==> src/rtl/embedded_io_pkg.sv <==
// Shared register map, CTRL bit positions and isolation FSM encoding for the
// embedded I/O SoC controller.
package embedded_io_pkg;

    localparam logic [1:0] REG_DATA_OUT = 2'd0;
    localparam logic [1:0] REG_DATA_IN  = 2'd1;
    localparam logic [1:0] REG_DIR      = 2'd2;
    localparam logic [1:0] REG_CTRL     = 2'd3;

    localparam int CTRL_EN     = 0;
    localparam int CTRL_IRQ_EN = 1;
    localparam int CTRL_ACTIVE = 2;
    localparam int CTRL_IRQ    = 3;

    localparam logic [1:0] ST_ISOLATED  = 2'd0;
    localparam logic [1:0] ST_RELEASING = 2'd1;
    localparam logic [1:0] ST_ACTIVE    = 2'd2;
    localparam logic [1:0] ST_ISOLATING = 2'd3;

    function automatic logic [3:0] ctrl_status(input logic irq, input logic active,
                                               input logic irq_en, input logic en);
        logic [3:0] s;
        s              = '0;
        s[CTRL_EN]     = en;
        s[CTRL_IRQ_EN] = irq_en;
        s[CTRL_ACTIVE] = active;
        s[CTRL_IRQ]    = irq;
        return s;
    endfunction

endpackage

==> src/rtl/embedded_io_soc_ctrl_if.sv <==
// Register request/response bus between a host and the embedded I/O controller.
interface embedded_io_soc_ctrl_if #(
    parameter int NUM_IO = 16
);
    logic              req_valid;
    logic              req_ready;
    logic              req_we;
    logic [1:0]        req_addr;
    logic [NUM_IO-1:0] req_wdata;
    logic              rsp_valid;
    logic [NUM_IO-1:0] rsp_rdata;

    modport master (
        output req_valid, req_we, req_addr, req_wdata,
        input  req_ready, rsp_valid, rsp_rdata
    );

    modport slave (
        input  req_valid, req_we, req_addr, req_wdata,
        output req_ready, rsp_valid, rsp_rdata
    );
endinterface

==> src/rtl/embedded_io_soc_ctrl_core.sv <==
// Register file, pad isolation sequencer and edge-pending interrupt logic,
// operating on already-synchronized fabric inputs.
module embedded_io_soc_ctrl_core
    import embedded_io_pkg::*;
#(
    parameter int NUM_IO       = 16,
    parameter int GUARD_CYCLES = 8
) (
    input  logic                   clk_i,
    input  logic                   rst_i,
    embedded_io_soc_ctrl_if.slave  bus,
    input  logic [NUM_IO-1:0]      sync_out_i,
    input  logic [NUM_IO-1:0]      sync_dir_i,
    output logic [NUM_IO-1:0]      soc_in_o,
    output logic                   io_isol_n_o,
    output logic                   irq_o
);
    localparam int CNT_W = (GUARD_CYCLES > 1) ? $clog2(GUARD_CYCLES) : 1;
    localparam logic [CNT_W-1:0] CNT_LOAD = CNT_W'(GUARD_CYCLES - 1);

    logic [1:0]        state_q, state_d;
    logic [CNT_W-1:0]  cnt_q, cnt_d;
    logic [NUM_IO-1:0] dout_q, dout_d;
    logic [NUM_IO-1:0] pend_q, pend_d;
    logic [NUM_IO-1:0] rdata_q, rdata_d;
    logic [NUM_IO-1:0] prev_q;
    logic              en_q, en_d, irq_en_q, irq_en_d, irq_q, irq_d;
    logic              rsp_q, act_q;
    logic              accept, wr, active;
    logic [NUM_IO-1:0] pend_set, pend_clr;

    assign active = (state_q == ST_ACTIVE);
    assign accept = bus.req_valid && !rsp_q;
    assign wr     = accept && bus.req_we;

    always_comb begin
        rdata_d = '0;
        if (accept && !bus.req_we) begin
            case (bus.req_addr)
                REG_DATA_OUT: rdata_d = dout_q;
                REG_DATA_IN:  rdata_d = sync_out_i;
                REG_DIR:      rdata_d = sync_dir_i;
                default:      rdata_d = NUM_IO'(ctrl_status(irq_q, active, irq_en_q, en_q));
            endcase
        end
    end

    always_comb begin
        dout_d   = dout_q;
        en_d     = en_q;
        irq_en_d = irq_en_q;
        pend_clr = '0;
        if (wr) begin
            case (bus.req_addr)
                REG_DATA_OUT: dout_d = bus.req_wdata;
                REG_DATA_IN:  pend_clr = bus.req_wdata;
                REG_CTRL: begin
                    en_d     = bus.req_wdata[CTRL_EN];
                    irq_en_d = bus.req_wdata[CTRL_IRQ_EN];
                end
                default: ;
            endcase
        end
    end

    // act_q masks the first ACTIVE cycle so an edge is never taken against a
    // sample captured while the pads were still isolated.
    assign pend_set = (active && act_q) ? ((sync_out_i ^ prev_q) & sync_dir_i) : '0;
    assign pend_d   = (pend_q & ~pend_clr) | pend_set;
    assign irq_d    = irq_en_d && |pend_d;

    always_comb begin
        state_d = state_q;
        cnt_d   = cnt_q;
        case (state_q)
            ST_ISOLATED: begin
                if (en_q) begin
                    state_d = ST_RELEASING;
                    cnt_d   = CNT_LOAD;
                end
            end
            ST_RELEASING: begin
                if (!en_q)             state_d = ST_ISOLATED;
                else if (cnt_q == '0)  state_d = ST_ACTIVE;
                else                   cnt_d   = cnt_q - 1'b1;
            end
            ST_ACTIVE: begin
                if (!en_q) begin
                    state_d = ST_ISOLATING;
                    cnt_d   = CNT_LOAD;
                end
            end
            default: begin
                if (cnt_q == '0) state_d = ST_ISOLATED;
                else             cnt_d   = cnt_q - 1'b1;
            end
        endcase
    end

    always_ff @(posedge clk_i or posedge rst_i) begin
        if (rst_i) begin
            state_q  <= ST_ISOLATED;
            cnt_q    <= '0;
            dout_q   <= '0;
            en_q     <= 1'b0;
            irq_en_q <= 1'b0;
            pend_q   <= '0;
            prev_q   <= '0;
            act_q    <= 1'b0;
            irq_q    <= 1'b0;
            rsp_q    <= 1'b0;
            rdata_q  <= '0;
        end else begin
            state_q  <= state_d;
            cnt_q    <= cnt_d;
            dout_q   <= dout_d;
            en_q     <= en_d;
            irq_en_q <= irq_en_d;
            pend_q   <= pend_d;
            prev_q   <= sync_out_i;
            act_q    <= active;
            irq_q    <= irq_d;
            rsp_q    <= accept;
            rdata_q  <= rdata_d;
        end
    end

    // Isolation re-asserts in the same cycle EN is seen low, ahead of the state change.
    assign io_isol_n_o   = active && en_q;
    assign soc_in_o      = active ? dout_q : '0;
    assign irq_o         = irq_q;
    assign bus.req_ready = !rsp_q;
    assign bus.rsp_valid = rsp_q;
    assign bus.rsp_rdata = rdata_q;
endmodule

==> src/rtl/embedded_io_sync2.sv <==
// Two-flop synchronizer for a vector of independent asynchronous bits.
module embedded_io_sync2 #(
    parameter int W = 1
) (
    input  logic         clk_i,
    input  logic         rst_i,
    input  logic [W-1:0] d_i,
    output logic [W-1:0] q_o
);
    logic [W-1:0] s1_q, s2_q;

    always_ff @(posedge clk_i or posedge rst_i) begin
        if (rst_i) begin
            s1_q <= '0;
            s2_q <= '0;
        end else begin
            s1_q <= d_i;
            s2_q <= s1_q;
        end
    end

    assign q_o = s2_q;
endmodule

==> src/rtl/embedded_io_soc_ctrl.sv <==
// Embedded I/O SoC controller top: flat register-bus pins, input synchronizers
// and the controller core.
module embedded_io_soc_ctrl
    import embedded_io_pkg::*;
#(
    parameter int NUM_IO       = 16,
    parameter int GUARD_CYCLES = 8
) (
    input  logic              wb_clk_i,
    input  logic              wb_rst_i,
    input  logic              req_valid,
    output logic              req_ready,
    input  logic              req_we,
    input  logic [1:0]        req_addr,
    input  logic [NUM_IO-1:0] req_wdata,
    output logic              rsp_valid,
    output logic [NUM_IO-1:0] rsp_rdata,
    output logic [NUM_IO-1:0] soc_in_o,
    input  logic [NUM_IO-1:0] soc_out_i,
    input  logic [NUM_IO-1:0] soc_dir_i,
    output logic              io_isol_n_o,
    output logic              irq_o
);
    embedded_io_soc_ctrl_if #(.NUM_IO(NUM_IO)) bus_if ();

    logic [NUM_IO-1:0] sync_out, sync_dir;

    assign bus_if.req_valid = req_valid;
    assign bus_if.req_we    = req_we;
    assign bus_if.req_addr  = req_addr;
    assign bus_if.req_wdata = req_wdata;
    assign req_ready        = bus_if.req_ready;
    assign rsp_valid        = bus_if.rsp_valid;
    assign rsp_rdata        = bus_if.rsp_rdata;

    embedded_io_sync2 #(.W(NUM_IO)) u_sync_out (
        .clk_i (wb_clk_i),
        .rst_i (wb_rst_i),
        .d_i   (soc_out_i),
        .q_o   (sync_out)
    );

    embedded_io_sync2 #(.W(NUM_IO)) u_sync_dir (
        .clk_i (wb_clk_i),
        .rst_i (wb_rst_i),
        .d_i   (soc_dir_i),
        .q_o   (sync_dir)
    );

    embedded_io_soc_ctrl_core #(
        .NUM_IO       (NUM_IO),
        .GUARD_CYCLES (GUARD_CYCLES)
    ) u_core (
        .clk_i       (wb_clk_i),
        .rst_i       (wb_rst_i),
        .bus         (bus_if.slave),
        .sync_out_i  (sync_out),
        .sync_dir_i  (sync_dir),
        .soc_in_o    (soc_in_o),
        .io_isol_n_o (io_isol_n_o),
        .irq_o       (irq_o)
    );
endmodule

==> config.mk <==
export PLATFORM = ihp-sg13g2
export DESIGN_NAME = embedded_io_soc_ctrl
export DESIGN_NICKNAME = d
export VERILOG_FILES = /design/src/rtl/embedded_io_pkg.sv /design/src/rtl/embedded_io_soc_ctrl_if.sv /design/src/rtl/embedded_io_soc_ctrl_core.sv /design/src/rtl/embedded_io_sync2.sv /design/src/rtl/embedded_io_soc_ctrl.sv
export SDC_FILE = /design/constraint.sdc
export NUM_CORES = 1
export LEC_CHECK = 0
export BUFFER_PORTS_ARGS = -buffer_cell sg13g2_buf_4
export CAP_MARGIN = 20
export CORE_MARGIN = 20
export CORE_UTILIZATION = 61
export CTS_BUF_LIST = sg13g2_buf_8
export DETAILED_ROUTE_END_ITERATION = 10
export GPL_ROUTABILITY_DRIVEN = 0
export PLACE_DENSITY_LB_ADDON = 0.15
export SYNTH_ARGS = -nofsm -noshare
export SYNTH_HDL_FRONTEND = slang
export SYNTH_SLANG_ARGS = --single-unit
==> constraint.sdc <==
create_clock -name wb_clk_i -period 8.8 [get_ports wb_clk_i]
set_input_delay 1.32 -clock wb_clk_i [delete_from_list [all_inputs] [get_ports wb_clk_i]]
set_output_delay 1.32 -clock wb_clk_i [all_outputs]
set_load 0.02 [all_outputs]
# Yosys cells after proc, flatten, opt, wreduce, memory -nomap -nowiden
# Index checks and enable logic that the tools add are counted.
# totals
reg_bits,138
output_inout_bits,36
inputBits,54
elab_cells,66
# op_classes
n_reduce_logical,17
add_sub_neg,1
bitwise_logic,5
n_eq_ne,9
muxes,19
# ops
op,n
$mux 16,5
$pmux 16 s3,1
$and 16x16->16,2
$not 16->16,1
$or 16x16->16,1
$reduce_or 16->1,1
$xor 16x16->16,1
$mux 3,4
$mux 2,5
$pmux 3 s3,1
$eq 2x2->1 const B,3
$logic_and 1x1->1,6
$pmux 2 s3,1
$eq 2x1->1 const B,2
$logic_not 2->1,2
$ne 2x1->1 const B,2
$reduce_and 2->1,2
$reduce_and 4->1,1
$reduce_bool 4->1,1
$logic_not 3->1,1
$ne 3x3->1 const B,1
$reduce_and 3->1,1
$sub 3x1->3 const B,1
$logic_not 1->1,2
other kinds (2),3

# Longest topological paths before layout
# Gate-level depths: netlist of run 1.
# logic_depth
ltp_word,9
mapped_depth,8
mapped_depth_nobuf,5

# Modules after synthesis
# From an unflattened synthesis of run 1, not the netlist that was laid out.
# hier_totals
hier_cells,360
area_unflattened_um2,9164.0
# modules_own_cells
mod,cells_each,instances,area_each_um2,seq_area_each_um2
embedded_io_soc_ctrl_core,294,1,6014.2,3625.2
embedded_io_sync2,33,2,1574.9,1567.6

# Worst setup path after synthesis of run 1
# OpenSTA, ideal clock, no wires.
# synth_path
path_kind,reg-to-output
start,register u_core.state_q[1]
end,output port soc_in_o[10]
path_stages_with_launch,7
setup_slack_ns,6.607
n_path_buf,4
required_time_ns,7.480
arrival_ns,0.873
path_cell_list,dfrbpq_1 -> buf_8 -> nor2b_1 -> buf_4 -> buf_2 -> buf_1 -> and2_1
# synth_via
elab_chain_len,2
# synth_rtl
element,line,source
"start, declared",embedded_io_soc_ctrl_core.sv:21,"logic [1:0] state_q, state_d;"
"start signal, assigned",embedded_io_soc_ctrl_core.sv:114,state_q <= state_d;
$eq 2x2->1,embedded_io_soc_ctrl_core.sv:32,assign active = (state_q == ST_ACTIVE);
named net u_core.active,embedded_io_soc_ctrl_core.sv:29,"logic accept, wr, active;"
$mux 16,embedded_io_soc_ctrl_core.sv:130,assign soc_in_o = active ? dout_q : '0;
"end, declared",embedded_io_soc_ctrl.sv:18,"output logic [NUM_IO-1:0] soc_in_o,"
# The timed path passes the listed nets, and every way through them passes these cells.

# Worst setup path after layout of run 1
# layout_path
start,register u_core.state_q[1]
end,output port soc_in_o[7]
# layout_via
elab_chain_len,2
# layout_rtl
element,line
$eq 2x2->1,embedded_io_soc_ctrl_core.sv:32
$mux 16,embedded_io_soc_ctrl_core.sv:130
# No other way between the ends.

==> flow_metrics.tcl, run 1 <==
set metrics [dict create \
    drive_above_1_share_pct 25.5 \
    cp_data_arrival_time_ps 1520 \
    clk_pin_slew_ps 20 \
    floorplan.die_area_mm2 0.0271 \
    drv_fanout 1 \
    hold_path_class "register to register" \
    die_h_um 165 \
    cts_buffers 49 \
    grt_usage_pct 8.84 \
    leakagePower_nw 298 \
    synth_cells 371 \
    yosys-top-cells-area "dfrbpq_1 (71%), mux2_1 (5.5%), nand4_1 (2.9%), xor2_1 (2.4%), nand3b_1 (2.4%)" \
    port_buffers 89 \
    fin_nets 592 \
    io-pin-count 90 \
    critical_path_class "register to output pin" \
    period_share_pct 32.3 \
    combPwrFrac_pct 9.3 \
    cts_max_level 5 \
    cts_resized 0 \
    synth_top_area_share_pct 71.2 \
    slew_headroom_pct 85.1 \
    cts.path.max_buffers 3 \
    syn_area_mm2 0.00950 \
    path_common_cell "buf_1" \
    avgSynthCellArea_um2 25.6 \
    clock_sinks 138 \
    cts_tree "done" \
    ir_worst_vdd_mv 1.43 \
    cts_hold_buf 0 \
    cts_root_buf "buf_8" \
    post-cts-setup-buffers 0 \
    ys_seq_area_share_pct 71.2 \
    internal_power_mw 1.42 \
    power_density_mw_per_mm2 143 \
    cp.required_ps 7480 \
    core_mm2 0.0150 \
    fin_util_pct 80.3 \
    drc_errors 0 \
    endpoint_kind "output pin" \
    yosys_warnings 1 \
    diodes 0 \
    insertion_delay_ps 300 \
    power_frac_seq_pct 55.5 \
    synth_cell_types 27 \
    fin_crit_ps 2840 \
    placedCellCount 487 \
    cp_slowest_cell "nor2b_1" \
    timing.fmax_mhz 352 \
    synth_area_leader_cell "dfrbpq_1" \
    power.total_mw 1.73 \
    worstPathMaxFanout 8 \
    die_x_um 165 \
    tns_ps 0 \
    whs_ps 183 \
    finalMaxSlewViolations 0 \
    first_iter_violations 173 \
    grt_pass1_vias 3707 \
    area_growth_pct 27.1 \
    crit_path_start_kind "register" \
    well_tap_count 0 \
    violations "max-fanout violations" \
    hold_viol_final 0 \
    final_cells 546 \
    sw_frac_of_total_pct 18.0 \
    wirelength_um 17300 \
    grt_pass1_wl_um 26600 \
    initial_core_util_pct 63.2 \
    switchingPower_uw 312 \
    antenna_found_initial 0 \
    clock_skew_ps 12.2 \
    rows 32 \
    grt_start_max_net_pins 17 \
    dp_slack_ps 6080 \
    cp_slowest_stage_delay_ps 300 \
    dp_hpwl_um 12700 \
    crit_chain "nor2b_1 -> buf_1 -> buf_1 -> and2_1 -> buf_4" \
    placed_cell_area_mm2 0.0109 \
    layout_setup_ws_ps 5960 \
    via_per_inst 6.31 \
    synthesis.nets 425 \
    synth-seq-cells 138 \
    setup_viol_count_final 0 \
    rsz0062_at_grt "false" \
    max_cap_viol_count 0 \
    overflow 0 \
    clkPwrFrac_pct 35.2 \
    status "finished with violations" \
    vias 3446 \
    stdcell_area_mm2 0.0121 \
    avgRoutedWirePerCell_um 31.6 \
    worst_pin_slew_ps 372 \
    first_pass_iters 4 \
    final_antenna_net_count 0 \
]
==> kinds of logic (layout without fill, tap and decap cells) <==
| group | count (synthesis) | in the layout | synth area share (%) |
|---|---|---|---|
| AOI/OAI and AO/OA | 43 | 43 | 4.47 |
| xor gates and xnor gates | 16 | 16 | 2.45 |
| buffers and inverters | 27 | 202 | 3.21 |
| DFF | 138 | 138 | 71.2 |
| muxes | 33 | 33 | 7.15 |
| and+or+nand+nor | 114 | 114 | 11.5 |
==> cells in the final DEF, fill, tap and decap left out, types with 2 or more instances in the layout <==
cell	instances
a22oi_1	13
and2_1	17
buf_4	89
mux4_1	4
mux2_1	29
nand3_1	2
nor2b_1	7
nor2_1	15
buf_1	45
dfrbpq_1	138
nand3b_1	18
or2_1	3
a21oi_1	5
inv_1	19
buf_8	49
nand2_1	22
a21o_1	3
nand4_1	25
xor2_1	16
o21ai_1	22
==> cell usage after synthesis <==
cell type	count
nor3_1	1
buf_2	5
o21ai_1	22
buf_8	3
a21o_1	3
nand3_1	2
nand2_1	22
dfrbpq_1	138
buf_16	1
a22oi_1	13
nor2b_1	7
xor2_1	16
a21oi_1	5
nor4_2	1
nor4_1	1
inv_1	9
nor2_1	15
nand3b_1	18
buf_1	5
and2_1	17
mux2_1	29
mux4_1	4
or2_1	3
and3_1	1
nand4_1	25
buf_4	4
nand2b_1	1
==> power groups by stage <==
stage	clock, mW	combinational (mW)	sequential (mW)
floorplan	0	0.106	0.964
global placement	0	0.155	0.963
detailed placement	0	0.159	0.965
CTS	0.612	0.162	0.961
global route	0.641	0.176	0.966
finish	0.610	0.161	0.961
==> worst max-delay path, delay by kind of cell, from the launching register on <==
family | cells | cell delay, ps
buffers and inverters | 3 | 570
AND/OR/NAND/NOR | 2 | 460
flip-flops | 1 | 200
==> state kept, by name, indices dropped and copies added, names as in the netlist, 2 cells and up <==
register	flops
u_sync_out.s1_q	16
u_sync_dir.s1_q	16
u_core.bus.rsp_rdata	16
u_sync_dir.q_o	16
u_core.cnt_q	3
u_core.dout_q	16
u_core.prev_q	16
u_core.state_q	2
u_sync_out.q_o	16
u_core.pend_q	16
==> area by class of cell <==
type | instances | area, um2
multi-input combinational | 206 | 2430
clock inverter | 10 | 54.4
fill | 518 | 2970
clock buffer | 49 | 1160
timing repair buffer | 134 | 1620
sequential | 138 | 6760
inverter | 9 | 49.0
==> routing by layer <==
metal   global-route usage [%]  wire length (um)  share of wire (%)  vias to the layer above
Metal2                    23.8              9780                 57                     1584
Metal4                   0.203               655                3.8                        5
Metal1                       -                 -                  -                     1751
Metal5                       0                53               0.31                        -
Metal3                    12.7              6780                 39                      106
==> worst paths after layout <==
| kind | start | to | slack, ps | cells past startpoint |
|---|---|---|---|---|
| setup / recovery | u_core.state_q[1] | soc_in_o[7] | 5960 | 5 |
| hold / removal | u_sync_out.s1_q[15] | u_sync_out.q_o[15] | 180 | 0 |
| setup reg to reg | u_core.state_q[1] | u_core.irq_o | 7230 | 7 |
| hold reg to reg | u_sync_out.s1_q[15] | u_sync_out.q_o[15] | 180 | 0 |
| max in group asynchronous | wb_rst_i | u_core.state_q[0] | 6490 | 6 |
| min in group asynchronous | wb_rst_i | u_sync_dir.s1_q[8] | 1320 | 2 |
No activity file was read; power rests on OpenSTA's default activity.
==> inputs of run 2 (changes only) <==
CORE_UTILIZATION = 56   (was 61)
clock period = 2.9 ns   (was 8.8 ns; I/O delays follow)
==> flow_metrics.tcl, run 2 (synthesis gave the netlist of run 1 again) <==
set metrics [dict create \
    initial_core_util_pct 58.7 \
    first_pass_iters 4 \
    cts.path.max_buffers 3 \
    power_frac_seq_pct 55.5 \
    leakagePower_nw 365 \
    cts_buffers 49 \
    final_common_cell "dfrbpq_1" \
    endpoint_kind "output pin" \
    well_tap_count 0 \
    path_common_cell "buf_1" \
    fin_crit_ps 1880 \
    slew_headroom_pct 88.5 \
    final_cell_mix "dfrbpq_1 (138), buf_4 (89), buf_8 (49)" \
    cts_resized 0 \
    fin_nets 593 \
    first_iter_violations 170 \
    diodes 0 \
    status "finished with violations" \
    grt_start_max_net_pins 17 \
    timing.fmax_mhz 531 \
    timing.critical_path.buf_inv 3 \
    die_h_um 170 \
    cts_root_buf "buf_8" \
    switchingPower_uw 937 \
    worstPathMaxFanout 8 \
    drive_above_1_share_pct 25.6 \
    avgRoutedWirePerCell_um 30.7 \
    cp_data_arrival_time_ps 1450 \
    critPathTopFamily "buffers and inverters" \
    port_buffers 89 \
    finalMaxSlewViolations 0 \
    vias 3400 \
    rsz0062_at_grt "false" \
    critical_path_class "register to output pin" \
    worstHoldStart "u_sync_out.s1_q[14]" \
    grt_pass1_wl_um 26000 \
    wirelength_um 16800 \
    cts_tree "done" \
    drc_errors 0 \
    sw_frac_of_total_pct 17.9 \
    cts_max_level 5 \
    floorplan.die_area_mm2 0.0290 \
    post-cts-setup-buffers 0 \
    cts_hold_buf 0 \
    drv_fanout 1 \
    setup_viol_count_final 0 \
    r2r-start "u_core.bus.rsp_valid" \
    insertion_delay_ps 300 \
    hold_viol_final 0 \
    period_share_pct 65.0 \
    cp_slowest_stage_delay_ps 240 \
    internal_power_mw 4.31 \
    area_growth_pct 27.2 \
    clock_skew_ps 11.0 \
    grt_pass1_vias 3641 \
    max_cap_viol_count 0 \
    combPwrFrac_pct 9.3 \
    via_per_inst 6.22 \
    rows 33 \
    final_antenna_net_count 0 \
    final_cells 547 \
    clkPwrFrac_pct 35.1 \
    grt_usage_pct 8.07 \
    antenna_found_initial 0 \
    ir_worst_vdd_mv 7.09 \
    clock_sinks 138 \
    core_mm2 0.0162 \
    tns_ps 0 \
    dp_hpwl_um 12200 \
    timing.critical_path.from "u_core.state_q[0]" \
    clk_pin_slew_ps 30 \
    io-pin-count 90 \
    cp_slowest_cell "buf_1" \
    die_x_um 170 \
    crit_chain "nor2b_1 -> buf_1 -> buf_1 -> and2_1 -> buf_4" \
    overflow 0 \
    crit_path_start_kind "register" \
    placedCellCount 488 \
    worst_pin_slew_ps 288 \
    power_density_mw_per_mm2 434 \
    hold_path_class "register to register" \
    violations "max-fanout violations" \
    cp.required_ps 2470 \
]
## run 2: changes by cell type in the layout (fill, tap and decap cells not counted), sizes merged
cell	before	now
buf	183	184
## run 2: per-layer routing
layer | routed length, um | vias up | global-route usage (%)
Metal2 | 9230 | 1553 | 21.0
Metal1 | - | 1771 | -
Metal3 | 7120 | 73 | 12.3
Metal4 | 444 | 3 | 0.0636
Metal5 | 15 | - | 0
## run 2: power groups by stage
stage	sequential (mW)	combinational [mW]	clock, mW
2_1_floorplan	2.91	0.323	0
3_3_place_gp	2.92	0.467	0
3_5_place_dp	2.93	0.484	0
4_1_cts	2.91	0.490	1.85
5_1_grt	2.93	0.536	1.95
6_report	2.91	0.489	1.84
## run 2: area by class of cell
cell class	instances	area [um2]
clock buffer	49	1160
clock inverter	10	54.4
fill	628	4090
inverter	9	50.8
multi-input combinational	206	2430
sequential	138	6760
timing repair buffer	135	1630
## run 2: through the flow
step                area [um2]  util [%]  hold WS (ps)  setup WS (ps)  power, mW
CTS                      12100      74.7           189           1010       5.26
global placement         10900      67.2           184           1200       3.39
finish                   12100      74.7           188           1020       5.24
global route             12100      74.7           187            885       5.41
floorplan                 9500         -           184           1050       3.23
detailed placement       10900      67.2           184           1080       3.41
## run 2: final timing paths
| check | to | cells past startpoint | slack [ps] |
|---|---|---|---|
| worst max-delay path | soc_in_o[6] | 5 | 1020 |
| worst min-delay path | u_sync_out.q_o[14] | 0 | 190 |
| worst max register to register | u_core.irq_o | 7 | 1350 |
| worst min register to register | u_sync_out.q_o[14] | 0 | 190 |
| max in group asynchronous | u_core.pend_q[13] | 5 | 1770 |
| min in group asynchronous | u_sync_out.s1_q[5] | 2 | 360 |
## run 2: worst register-to-register path: stages, from the launching register on
cell,delay [ps]
dfrbpq_1,200
nand3b_1,230
buf_1,200
buf_1,170
o21ai_1,160
nand4_1,180
nor4_2,180
a21oi_1,100
